==> config.mk <==
export PLATFORM = asap7
export DESIGN_NAME = imem_loader
export DESIGN_NICKNAME = d
export VERILOG_FILES = /design/src/rtl/imem_loader_pkg.sv /design/src/rtl/imem_loader_sync_rise.sv /design/src/rtl/imem_loader.sv
export SDC_FILE = /design/constraint.sdc
export NUM_CORES = 1
export LEC_CHECK = 0
export BUFFER_PORTS_ARGS = -buffer_cell BUFx2_ASAP7_75t_R
export CAP_MARGIN = 20
export CORE_UTILIZATION = 62
export CORNER = BC
export DETAILED_ROUTE_END_ITERATION = 8
export GPL_TIMING_DRIVEN = 0
export PLACE_DENSITY_LB_ADDON = 0.2
export SYNTH_ARGS = -nofsm -noshare
export SYNTH_HDL_FRONTEND = slang
export SYNTH_HIERARCHICAL = 1
export SYNTH_MINIMUM_KEEP_SIZE = 0
export SYNTH_SLANG_ARGS = --single-unit
==> constraint.sdc <==
# times in ps, capacitances in fF
create_clock -name clk -period 270 [get_ports clk]
set_input_delay 27 -clock clk [delete_from_list [all_inputs] [get_ports clk]]
set_output_delay 27 -clock clk [all_outputs]
set_load 0.5 [all_outputs]
==> src/rtl/imem_loader_pkg.sv <==
// rtl/imem_loader_pkg.sv - shared encodings and defaults for the instruction store loader
// Contents: loader FSM state codes, geometry defaults, the word served when the CPU must not execute.
package imem_loader_pkg;

  localparam int DEPTH_DEF       = 16;
  localparam int ADDR_W_DEF      = 4;
  localparam int SYNC_STAGES_DEF = 2;

  localparam logic [1:0] ST_RUN     = 2'd0;
  localparam logic [1:0] ST_WAIT_HI = 2'd1;
  localparam logic [1:0] ST_WAIT_LO = 2'd2;
  localparam logic [1:0] ST_FINISH  = 2'd3;

  localparam logic [15:0] NOP_WORD = 16'h0000;

endpackage

==> src/rtl/imem_loader_sync_rise.sv <==
// rtl/imem_loader_sync_rise.sv - multi-flop synchroniser with rising-edge detector
// Ports: clk, rst (async active-high), d (asynchronous input),
//        level (synchronised level), rise (one-cycle pulse on a synchronised 0->1).
module sync_rise #(
  parameter int SYNC_STAGES = 2
) (
  input  logic clk,
  input  logic rst,
  input  logic d,
  output logic level,
  output logic rise
);

  logic [SYNC_STAGES-1:0] sync_q;
  logic                   prev_q;

  always_ff @(posedge clk or posedge rst) begin
    if (rst) begin
      sync_q <= '0;
      prev_q <= 1'b0;
    end else begin
      sync_q <= {sync_q[SYNC_STAGES-2:0], d};
      prev_q <= sync_q[SYNC_STAGES-1];
    end
  end

  assign level = sync_q[SYNC_STAGES-1];
  assign rise  = sync_q[SYNC_STAGES-1] & ~prev_q;

endmodule

==> src/rtl/imem_loader.sv <==
// rtl/imem_loader.sv - writable instruction store with byte-serial program loader
// Ports: clk, rst (async active-high); load_req, byte_strobe, byte_in (asynchronous pins);
//        fetch_addr -> instruction (combinational fetch); cpu_hold, load_done, load_err,
//        word_count (loader status).
module imem_loader
  import imem_loader_pkg::*;
#(
  parameter int DEPTH       = DEPTH_DEF,
  parameter int ADDR_W      = ADDR_W_DEF,
  parameter int SYNC_STAGES = SYNC_STAGES_DEF
) (
  input  logic              clk,
  input  logic              rst,
  input  logic              load_req,
  input  logic              byte_strobe,
  input  logic [7:0]        byte_in,
  input  logic [15:0]       fetch_addr,
  output logic [15:0]       instruction,
  output logic              cpu_hold,
  output logic              load_done,
  output logic              load_err,
  output logic [ADDR_W:0]   word_count
);

  localparam logic [14:0]       DEPTH_W15 = 15'(DEPTH);
  localparam logic [ADDR_W-1:0] LAST_PTR  = ADDR_W'(DEPTH - 1);

  logic [1:0]        state;
  logic [7:0]        hi_reg;
  logic [ADDR_W-1:0] ptr;
  logic [15:0]       mem [DEPTH];

  logic req_level, req_rise;
  logic strobe_rise, strobe_level_unused;
  logic mem_we;
  logic fetch_addr_lsb_unused;

  sync_rise #(.SYNC_STAGES(SYNC_STAGES)) u_req_sync (
    .clk   (clk),
    .rst   (rst),
    .d     (load_req),
    .level (req_level),
    .rise  (req_rise)
  );

  sync_rise #(.SYNC_STAGES(SYNC_STAGES)) u_strobe_sync (
    .clk   (clk),
    .rst   (rst),
    .d     (byte_strobe),
    .level (strobe_level_unused),
    .rise  (strobe_rise)
  );

  // Abort (load_req dropped) wins over a same-cycle strobe, so the write is gated on req_level.
  assign mem_we = (state == ST_WAIT_LO) && req_level && strobe_rise;

  always_ff @(posedge clk or posedge rst) begin
    if (rst) begin
      state      <= ST_RUN;
      hi_reg     <= 8'h00;
      ptr        <= '0;
      word_count <= '0;
      load_err   <= 1'b0;
    end else begin
      case (state)
        ST_RUN: begin
          if (req_rise) begin
            state      <= ST_WAIT_HI;
            ptr        <= '0;
            word_count <= '0;
            load_err   <= 1'b0;
          end
        end
        ST_WAIT_HI: begin
          if (!req_level) begin
            state    <= ST_RUN;
            load_err <= 1'b1;
          end else if (strobe_rise) begin
            hi_reg <= byte_in;
            state  <= ST_WAIT_LO;
          end
        end
        ST_WAIT_LO: begin
          if (!req_level) begin
            state    <= ST_RUN;
            load_err <= 1'b1;
          end else if (strobe_rise) begin
            ptr        <= ptr + 1'b1;
            word_count <= word_count + 1'b1;
            state      <= (ptr == LAST_PTR) ? ST_FINISH : ST_WAIT_HI;
          end
        end
        default: state <= ST_RUN;
      endcase
    end
  end

  // Storage has no reset: a reset mid-load keeps whatever words were already written.
  always_ff @(posedge clk) begin
    if (mem_we) mem[ptr] <= {hi_reg, byte_in};
  end

  assign cpu_hold  = (state != ST_RUN);
  assign load_done = (state == ST_FINISH);

  assign fetch_addr_lsb_unused = fetch_addr[0];

  always_comb begin
    instruction = NOP_WORD;
    if (!cpu_hold && (fetch_addr[15:1] < DEPTH_W15))
      instruction = mem[fetch_addr[ADDR_W:1]];
  end

endmodule
=== Yosys cells after proc, flatten, opt, wreduce, memory -nomap -nowiden ===
Memories as Yosys holds them, arrays and structs flattened.
Cells that the tools add are included.

* Add/subtract/negate cells: 2
* $lt $le $gt $ge: 1
* Equality and inequality tests: 10
* Multiplexer cells: 21
* Bitwise operators: 4
* Reduce and logical (&&, ||, !) cells: 13

{| class="wikitable"
|+ Operator list
! kind !! number
|-
| 16-bit two-way mux || 1
|-
| 15-bit by 5-bit less-than comparator with 1-bit output (second input constant) || 1
|-
| 5-bit two-way mux || 3
|-
| 2-bit two-way mux || 6
|-
| 4-bit two-way mux || 3
|-
| 5-bit one-hot mux with 2 select lines || 1
|-
| 3-bit AND reduction || 3
|-
| 4-bit one-hot mux with 2 select lines || 1
|-
| 2-bit inequality test (second input constant) || 3
|-
| 3-bit inequality test (second input constant) || 2
|-
| 2-bit one-hot mux with 3 select lines || 1
|-
| 2-bit nonzero test || 3
|-
| 5-bit by 1-bit adder with 5-bit output (second input constant) || 1
|-
| 4-bit by 1-bit adder with 4-bit output (second input constant) || 1
|-
| 2-bit equality test (second input constant) || 2
|-
| 4-bit equality test (second input constant) || 1
|-
| 1-bit two-way mux || 4
|-
| 4-bit AND reduction || 1
|-
| 1-bit logical AND || 3
|-
| 1-bit AND || 2
|-
| 2-bit by 1-bit equality test with 1-bit output (second input constant) || 1
|-
| 2-bit zero test || 1
|-
| 2-bit by 1-bit inequality test with 1-bit output (second input constant) || 1
|-
| 1-bit inverter || 2
|-
| 3 further kinds || 3
|}

* Flip-flop bits (word level): 26
* RAM bits: 256
* Bits of input ports: 28
* Output and inout port bits: 24
* Logic and storage cells: 61
* Memories kept: 1

{| class="wikitable"
|+ Memory list
! memory !! depth !! bits a word !! read ports !! clocked after memory_dff !! wr ports !! RTL line !! source
|-
| mem || 16 || 16 || 1 || 0 || 1 || imem_loader.sv:31 || <nowiki>logic [15:0] mem [DEPTH];</nowiki>
|}

=== Depth between registers and ports, before layout ===
Gate-level depths: netlist of the first run.

* Word-level depth: 5
* Depth in mapped cells: 10
* Gate-level depth less buffers: 7

=== Modules after synthesis ===
The synthesis of the first run kept the hierarchy.

{| class="wikitable"
|+ By module, submodules not included
! module !! instances !! cells each !! area an instance (µm²) !! sequential area each (µm²)
|-
| imem_loader || 1 || 1446 || 193.345 || 82.231
|-
| sync_rise || 2 || 8 || 1.487 || 1.137
|}

=== Worst setup path after synthesis of the first run ===
No wires, ideal clock.

* Path kind: flip-flop to flip-flop
* From: reg u_strobe_sync.sync_q[1]
* To: mem mem[10][12]
* Library setup time: 15.1 ps
* Arrival: 197.5 ps
* Required time: 254.9 ps
* Slack: 57.4 ps
* Cell stages (with the launch flop): 11
* Buffers on the path: 3
* Period minus slack after synthesis: 212.6 ps
* Cell sequence: DFFASRHQNx1 INVx3 AND2x4 NAND3x2 OR4x1 BUFx6f OR2x2 BUFx6f BUFx12f NAND2x1 OA21x2

* Word-level cells in the longest chain between the ends: 4

{| class="wikitable"
|+ RTL lines
! what !! RTL line !! source
|-
| from (decl) || imem_loader_sync_rise.sv:14 || <nowiki>logic [SYNC_STAGES-1:0] sync_q;</nowiki>
|-
| from (signal assigned) || imem_loader_sync_rise.sv:22 || <nowiki>sync_q <= {sync_q[SYNC_STAGES-2:0], d};</nowiki>
|-
| 1-bit AND || imem_loader_sync_rise.sv:28 || <nowiki>assign rise = sync_q[SYNC_STAGES-1] & ~prev_q;</nowiki>
|-
| named net strobe_rise || imem_loader.sv:34 || <nowiki>logic strobe_rise, strobe_level_unused;</nowiki>
|-
| 1-bit logical AND || imem_loader.sv:55 || <nowiki>assign mem_we = (state == ST_WAIT_LO) && req_level && strobe_rise;</nowiki>
|-
| 1-bit two-way mux || imem_loader.sv:100 || <nowiki>if (mem_we) mem[ptr] <= {hi_reg, byte_in};</nowiki>
|-
| 1-bit two-way mux (implied by the code) || imem_loader.sv:100 ||
|-
| to (decl) || imem_loader.sv:31 ||
|}

The timed path passes the listed nets, and every way through them passes these cells.

=== Worst setup path after layout of the first run ===
* From: reg state[1]
* To: out instruction[9]

* Word-level cells in the longest chain between the ends: 4

{| class="wikitable"
|+ RTL lines
! what !! RTL line !! source
|-
| from (decl) || imem_loader.sv:28 || <nowiki>logic [1:0] state;</nowiki>
|-
| from (signal assigned) || imem_loader.sv:90 || <nowiki>state <= (ptr == LAST_PTR) ? ST_FINISH : ST_WAIT_HI;</nowiki>
|-
| 2-bit nonzero test || imem_loader.sv:103 || <nowiki>assign cpu_hold = (state != ST_RUN);</nowiki>
|-
| 1-bit zero test || imem_loader.sv:110 || <nowiki>if (!cpu_hold && (fetch_addr[15:1] < DEPTH_W15))</nowiki>
|-
| 1-bit logical AND || imem_loader.sv:110 ||
|-
| 16-bit two-way mux || imem_loader.sv:110 ||
|-
| to (decl) || imem_loader.sv:18 || <nowiki>output logic [15:0] instruction,</nowiki>
|}

Every way passes these cells.

==> results of run 1 <==
[worst max-delay path by stage]
stage	from	to	slack (ps)	depth (start not counted)
floorplan	u_strobe_sync/sync_q[1]	mem[10][12]	57	10
global placement	fetch_addr[2]	instruction[11]	26	8
detailed placement	fetch_addr[2]	instruction[11]	26	8
CTS	state[0]	instruction[0]	0.2	7
global route	state[1]	instruction[10]	-6	7
finish	state[1]	instruction[9]	2	7
[cell type report]
class	count	share of cell area
inverter	92	0.0191
timing repair buffer	85	0.0297
tie	26	0.00526
clock buffer	61	0.0388
sequential	282	0.391
tap	130	0.0175
multi-input combinational	955	0.443
buffer	130	0.0554
clock inverter	1	0.000202
[stage by stage]
| stage | util | cell area, sq um |
|---|---|---|
| 4_1_cts | 0.693 | 216 |
| 3_5_place_dp | 0.656 | 204 |
| 2_1_floorplan | - | 197 |
| 3_3_place_gp | 0.656 | 204 |
| 5_1_grt | 0.693 | 216 |
| 6_report | 0.693 | 216 |
[tightest hold or removal path: stages]
cell and delay (ps):
BUFx2 11, BUFx2 12, BUFx2 12, BUFx2 12, BUFx2 12
[layer usage]
metal,part of all wire,up-vias,global-route usage
M1,-,5209,-
M4,0.13,106,0.0388
M6,0,0,0
M5,0.020,0,0.0234
M3,0.50,1130,0.309
M2,0.35,8014,0.347
M7,0,-,0
[cell usage in the layout, fill, tap and decap left out, drive strengths merged, types with 53 or more instances in the layout]
| master | netlist | layout |
|---|---|---|
| AOI21 | 72 | 72 |
| OA211 | 113 | 113 |
| AND3 | 53 | 53 |
| OA21 | 162 | 162 |
| DFFHQN | 256 | 256 |
| NAND2 | 201 | 201 |
| AO21 | 87 | 87 |
| AND2 | 74 | 74 |
| INV | 92 | 93 |
| BUF | 130 | 276 |
[what timing repair did]
action,in CTS,in global routing
setup endpoints to repair,16,16
setup buffers,5,0
pin swaps,2,1
resized for setup,10,8
hold buffers,33,1
hold endpoints to repair,84,1
[cell families (layout without fill, tap and decap cells)]
| kind of cell | count (synthesis) | in the layout | synth area share |
|---|---|---|---|
| AO/OA/AOI/OAI | 469 | 469 | 0.263 |
| other | 3 | 26 | 0.000668 |
| AND/OR/NAND/NOR | 483 | 483 | 0.222 |
| buffers and inverters | 222 | 369 | 0.0811 |
| XOR/XNOR | 3 | 3 | 0.00245 |
| flip-flops | 282 | 282 | 0.430 |
[power by group]
part           internal (uW)  switching (uW)  total (uW)  leakage [uW]
Clock                    739             578        1320       0.00683
Combinational            165             269         434         0.105
Sequential              1600            23.8        1620        0.0408
==> impl_results.md, run 1 <==
* Final setup margin at 2.09 ps
* M2 Routed Length at 1.71 mm
* Async SR Flop Fraction at 0.0922
* Layout Nets at 1634
* Vias/cell at 8.21
* VDD IR max at 4.11 mV
* LEAKAGE at 0.153 uW
* Die area at 392 sq um
* Fin Setup TNS at 0 ps
* R2R cell count at 8
* Worst path arrival time at 241 ps
* Period Utilization, post-route at 0.992
* Share of post-route cells with drive strength above 1 at 0.420
* Die Y at 19.8 microns
* Hold Path Depth at 5
* Critical path class: flop to primary output
* Register area at 84.5 sq um
* Vias at 14459
* H-tree depth at 2
* Worst setup EP type: primary output
* Chain of cells forming the critical path: BUFx6f, NAND2x2, OR5x1, NOR2x2, BUFx6f, OA211x2, BUFx3
* Synth top cells by count: DFFHQNx1, NAND2x1, OA21x2
* Kind of cell adding the most delay to the critical path: buffers and inverters
* # rows at 65
* Avg Synthesized Cell Area at 0.134 sq um
* Netlist cell types at 32
* Clk sinks at 282
* Worst r2r dst: mem[5][7]
* Pre-CTS setup slack at 25.9 ps
* CP dominant cell by count: BUFx6f
* Final WL at 4.85 mm
* RePlAce Congestion at 0.641
* CORE AREA at 312 sq um
* Final setup skew at 4.39 ps
* Max-slew violation count at 0
* Pwr Total at 3370 uW
* Port-buffer cells at 46
* Die width at 19.8 microns
* First-pass GRT wire length at 7.11 mm
* Top cells by area, synth: DFFHQNx1, NAND2x1, OA21x2
* Max reg flops at 256
* Most used DFF post-synth: DFFHQNx1
* Initial core utilization at 0.630
* Layout area overhead at 10.1%
* Clock buffer depth at 3
* Detailed placement HPWL at 3.44 mm
* Fmax at 3730 MHz
* Synthesized area at 196 sq um
* Final hold violations at 0
* Worst-Skew Late Latency at 70 ps
* Final Non-Filler Cells at 1762
* Share of the synthesized area in the top cell type at 0.380
* Final setup vio count at 0
* Pwr dens at 15600 nW/um^2
* Hold EP: u_req_sync/sync_q[0]
* Min Tclk post-route at 268 ps
* Critical Path Max Stage Delay at 46 ps
* GRT overflow at 0
* First-pass DRT Iterations at 4
* Worst reg-to-reg setup slack at 36 ps
* Syn Inst Count at 1462
* Slowest cell on the critical path: DFFASRHQNx1
* Critical path peak fanout at 10
* Largest net degree at the start of global routing at 21
* Cell with the most instances after synthesis: DFFHQNx1
* Hold Startpoint: load_req
* Reg-to-reg critical path startpoint: u_strobe_sync/sync_q[1]
* Number of global-route vias before repair at 12441
* Max-Cap Viols at 0
* Slew HR at 0.579
* Inst Count DP at 1661
* Outcome: finished, final reports clean
* Total I/O pin count at 52
* Synth Register Bits at 282
* Wire per inst at 2.75 microns
* Register area share after synthesis at 0.430
* WP buf/inv at 3
* All-Layer GR Usage at 0.148
* Antenna-violating nets left at 0
* Data required time of the worst path at 243 ps
* Clock buffer count from CTS at 34
* CTS tree: built
* Multi-input logic area at 95.8 sq um
* Yosys warning count at 34
* Worst-margin pin slew at 135 ps
* Worst Hold Slack at 3.32 ps
* Clk slew on worst S/H paths at 12 ps
* RSZ-0062 raised after global routing: yes
* Clock root cell: BUFx4
* Antenna cells at 0
* Yosys top cell by area: DFFHQNx1
* Hold Path Class: primary input to flop
* Filler cell count at 1666
* # DRC at 0
* Startpoint Class: flop
* Wire length on M3 at 2.41 mm
* M4 routed WL at 620 microns
* Number of DRC markers in iteration 0 at 385
No activity file was read; power rests on OpenSTA's default activity.
==> run 2: changes to the inputs <==
--- a/config.mk
+++ b/config.mk
@@ -7,7 +7,7 @@
 export LEC_CHECK = 0
 export BUFFER_PORTS_ARGS = -buffer_cell BUFx2_ASAP7_75t_R
 export CAP_MARGIN = 20
-export CORE_UTILIZATION = 62
+export CORE_UTILIZATION = 56
 export CORNER = BC
 export DETAILED_ROUTE_END_ITERATION = 8
 export GPL_TIMING_DRIVEN = 0
==> constraint.sdc (replaced) <==
# times in ps, capacitances in fF
create_clock -name clk -period 221 [get_ports clk]
set_input_delay 22.1 -clock clk [delete_from_list [all_inputs] [get_ports clk]]
set_output_delay 22.1 -clock clk [all_outputs]
set_load 0.5 [all_outputs]
==> run 2 against run 1 <==
The run now ends with setup timing unresolved. Global-route usage down 1.3 points. Largest cell class unchanged. Power is 20% higher. Hold slack better by 6.0 ps. Wire length up 0.91%. Highest routed layer is now M6. Flip-flop and latch count did not move. Largest power group unchanged. Clock skew shrank 0.22 ps. Critical path type unchanged.
==> impl_results.md, run 2 (synthesized netlist as in run 1, its figures left out) <==
* Clock buffer depth at 3
* RSZ-0062 raised after global routing: yes
* Die width at 20.7 microns
* Layout area overhead at 11.9%
* Min Tclk post-route at 265 ps
* H-tree depth at 2
* Layout Nets at 1665
* Antenna-violating nets left at 0
* M4 routed WL at 552 microns
* Number of global-route vias before repair at 12505
* Max reg flops at 256
* LEAKAGE at 0.159 uW
* Clock buffer count from CTS at 34
* Wire per inst at 2.72 microns
* Max-slew violation count at 0
* Worst reg-to-reg setup slack at 2 ps
* Failing checks: setup timing
* Detailed placement HPWL at 3.44 mm
* Max-Cap Viols at 0
* Vias at 14213
* Critical path peak fanout at 10
* Slew HR at 0.602
* Worst Hold Slack at 9.35 ps
* GRT overflow at 0
* Startpoint Class: flop
* # DRC at 0
* Outcome: finished with violations
* Worst path arrival time at 242 ps
* CORE AREA at 348 sq um
* Antenna cells at 0
* Clk sinks at 282
* Final setup vio count at 16
* Largest net degree at the start of global routing at 21
* Worst-Skew Late Latency at 71 ps
* Crit. Startpoint: state[1]
* Number of DRC markers in iteration 0 at 287
* Total I/O pin count at 52
* # rows at 69
* Fmax at 3780 MHz
* Vias/cell at 7.91
* Pwr dens at 18400 nW/um^2
* Most frequent cells in the layout: DFFHQNx1, NAND2x1, BUFx2, OA21x2, OA211x2
* Clk slew on worst S/H paths at 12 ps
* RePlAce Congestion at 0.617
* Commonest non-fill, non-tap cell in the layout: DFFHQNx1
* Clock root cell: BUFx4
* Die area at 429 sq um
* Final WL at 4.89 mm
* Final hold violations at 0
* Final setup skew at 4.17 ps
* M2 Routed Length at 1.79 mm
* First-pass GRT wire length at 7.13 mm
* All-Layer GR Usage at 0.135
* Worst-margin pin slew at 127 ps
* Period Utilization, post-route at 1.20
* Pwr Total at 4050 uW
* Port-buffer cells at 46
* Pre-CTS setup slack at -20.6 ps
* Critical Path Sink: instruction[13]
* Critical path class: flop to primary output
* Worst r2r dst: mem[4][1]
* Initial core utilization at 0.564
* R2R cell count at 8
* Hold Path Class: primary input to flop
* Final setup margin at -43.5 ps
* CTS tree: built
* Data required time of the worst path at 199 ps
* Share of post-route cells with drive strength above 1 at 0.432
* Wire length on M3 at 2.46 mm
* VDD IR max at 5.41 mV
* Reg-to-reg critical path startpoint: u_strobe_sync/sync_q[1]
* First-pass DRT Iterations at 6
* Die Y at 20.7 microns
* Worst setup EP type: primary output
==> run 2: worst max-delay path, stage by stage (launching register included) <==
cell and delay, ps:
DFFASRHQNx1 46, BUFx6f 16, NAND2x2 7, OR5x1 32
NOR2x2 14, BUFx6f 17, OA211x2 22, BUFx3 13
==> run 2: metrics by stage <==
step                TNS (ps)  instances  utilization  area (sq um)
floorplan                  0       1485            -           197
global placement        -357       1669        0.588           205
detailed placement      -383       1669        0.588           205
CTS                     -670       1789        0.627           218
global route            -788       1796        0.631           220
finish                  -654       1796        0.631           220
==> run 2: worst min path at each step <==
stage | startpoint | end | slack, ps | cells after the start
final | load_req | u_req_sync/sync_q[0] | 9 | 6
after global routing | load_req | u_req_sync/sync_q[0] | 6 | 6
after CTS | byte_strobe | u_strobe_sync/sync_q[0] | 7 | 6
after detailed placement | load_req | u_req_sync/sync_q[0] | 23 | 1
after global placement | byte_strobe | u_strobe_sync/sync_q[0] | 23 | 1
after floorplan | load_req | u_req_sync/sync_q[0] | 12 | 0
==> run 2: metal layers <==
layer	part of all wire	global-route usage
M2	0.37	0.324
M3	0.50	0.286
M4	0.11	0.0233
M5	0.015	0.0185
M6	0.0010	0
M7	0	0
==> run 2: timing repair <==
action                                  4_1_cts  5_1_grt
endpoints found under the hold margin        84        0
endpoints found under the setup margin       47       97
pin swaps                                    13        7
gates cloned                                  1        1
setup buffers                                22        9
hold buffers                                 40        0
resized for setup                            36       18
==> run 2: where the power goes <==
| part | switching (uW) | leakage [uW] | total [uW] | internal (uW) |
|---|---|---|---|---|
| combinational | 339 | 0.112 | 542 | 204 |
| sequential | 28.5 | 0.0408 | 1980 | 1950 |
| clock | 690 | 0.00632 | 1520 | 833 |
==> run 2: cell type report <==
cell class                      count  area (sq um)
Fill cell                        1842           128
Multi-Input combinational cell    955          96.2
Sequential cell                   282          84.5
Buffer                            127          12.1
Timing Repair Buffer              119          9.90
Clock buffer                       55          7.60
Inverter                           92          4.13
Tap cell                          138          4.02
Tie cell                           26          1.14
Clock inverter                      2         0.146
==> run 3: changes to the inputs <==
--- a/config.mk
+++ b/config.mk
@@ -11,7 +11,7 @@
 export CORNER = BC
 export DETAILED_ROUTE_END_ITERATION = 8
 export GPL_TIMING_DRIVEN = 0
-export PLACE_DENSITY_LB_ADDON = 0.2
+export PLACE_DENSITY = 0.78
 export SYNTH_ARGS = -nofsm -noshare
 export SYNTH_HDL_FRONTEND = slang
 export SYNTH_HIERARCHICAL = 1
==> run 3 against run 2 <==
The run still ends with setup timing unresolved. Cell count up 0.22%. Register-to-register slack about the same. Power down 0.13%. Sequential share of layout area down 0.12 points. Fmax up 1.5%. First-iteration DRC count down 4.2%. Core utilization up 0.20 points. Design area up 0.31%. Highest routed layer is now M5.
==> impl_results.md, run 3 (synthesized netlist as in run 1, its figures left out) <==
* CTS tree: built
* First-pass GRT wire length at 7.08 mm
* Clock root cell: BUFx4
* Min Tclk post-route at 261 ps
* Outcome: finished with violations
* R2R cell count at 10
* GRT overflow at 0
* Die Y at 20.7 microns
* # rows at 69
* Hold Path Depth at 5
* Worst-Skew Late Latency at 70 ps
* LEAKAGE at 0.160 uW
* H-tree depth at 2
* First-pass DRT Iterations at 4
* Data required time of the worst path at 199 ps
* Hold Path Class: primary input to flop
* RSZ-0062 raised after global routing: yes
* Final setup skew at 3.96 ps
* Vias at 14371
* Initial core utilization at 0.564
* Pwr Total at 4040 uW
* Worst path arrival time at 239 ps
* Max-slew violation count at 0
* Wire per inst at 2.72 microns
* Layout area overhead at 12.2%
* Largest net degree at the start of global routing at 21
* Number of DRC markers in iteration 0 at 275
* Fmax at 3840 MHz
* Clock buffer count from CTS at 34
* CORE AREA at 348 sq um
* Period Utilization, post-route at 1.18
* Area after DPL at 205 sq um
* Critical path peak fanout at 10
* Layout Nets at 1671
* Fin area at 220 sq um
* Antenna-violating nets left at 0
* Startpoint Class: flop
* Final setup margin at -39.7 ps
* Max reg flops at 256
* Worst Hold Slack at 9.86 ps
* Share of post-route cells with drive strength above 1 at 0.435
* RePlAce Congestion at 0.623
* Worst setup EP type: primary output
* Final hold violations at 0
* Die area at 429 sq um
* Die width at 20.7 microns
* Slew HR at 0.603
* Post-layout util at 0.633
* Failing checks: setup timing
* Vias/cell at 7.98
* Port-buffer cells at 46
* Number of global-route vias before repair at 12467
* Clock buffer depth at 3
* Worst-margin pin slew at 127 ps
* Critical path class: flop to primary output
* Clk sinks at 282
* Total I/O pin count at 52
* All-Layer GR Usage at 0.133
* Pwr dens at 18300 nW/um^2
* Max-Cap Viols at 0
* Most frequent cells in the layout: DFFHQNx1, NAND2x1, BUFx2, OA21x2, OA211x2
* Final WL at 4.89 mm
* Clk slew on worst S/H paths at 12 ps
* Commonest non-fill, non-tap cell in the layout: DFFHQNx1
* Antenna cells at 0
* # DRC at 0
* Final setup vio count at 16
* Detailed placement HPWL at 3.40 mm
* VDD IR max at 6.11 mV
[run 3: changes by cell type in the layout (fill, tap and decap cells not counted), sizes merged]
cell / before / now
BUF: 301 / 304
INV: 94 / 95
[run 3: timing repair]
item	CTS	global route
pin swaps	4	8
hold buffers	40	0
setup buffers	11	24
setup endpoints to repair	43	128
gates resized for setup	23	37
gates cloned	0	5
endpoints found under the hold margin	84	0
[run 3: cell type report]
cell class,instances,area (sq um)
flip-flops and latches,282,84.5
well taps,138,4.02
fillers,1739,128
plain buffers,126,12.1
tie cells,26,1.14
inverters,92,4.13
multi-input cells,955,96.4
clock inverters,3,0.204
clock buffers,52,7.45
repair buffers,126,10.4
[run 3: metrics by stage]
stage	setup WS (ps)	std cells	setup TNS (ps)
after floorplan	8.41	1485	0
after CTS	-41.7	1775	-647
final	-39.7	1800	-605
after detailed placement	-22.1	1669	-439
after global routing	-48.6	1800	-770
after global placement	-20.9	1669	-377
[run 3: per-layer routing]
layer	wire length, microns	global-route usage	vias to the layer above
M1	-	-	5276
M2	1730	0.318	7920
M3	2390	0.273	1069
M4	650	0.0306	106
M5	126	0.0260	0
M6	0	0	0
M7	0	0	-
[run 3: worst paths after layout]
| check | slack (ps) | from | endpoint |
|---|---|---|---|
| max | -40 | state[0] | instruction[10] |
| min | 10 | byte_in[3] | mem[6][3] |
| max reg2reg | 3 | u_strobe_sync/sync_q[1] | mem[11][15] |
| min reg2reg | 31 | u_strobe_sync/sync_q[0] | u_strobe_sync/sync_q[1] |
| max in group asynchronous | 151 | rst | ptr[1] |
| min in group asynchronous | 13 | rst | u_strobe_sync/sync_q[0] |
[run 3: worst max-delay path: stages (launching register included)]
cell and delay, ps:
DFFASRHQNx1 46, BUFx6f 16, NAND2x2 7, OR5x1 31
NOR2x2 13, BUFx6f 17, OA211x2 22, BUFx3 13
[run 3: report_power, final]
part	switching [uW]	internal [uW]
sequential	28.9	1950
combinational	333	205
clock	695	826
total	1060	2980
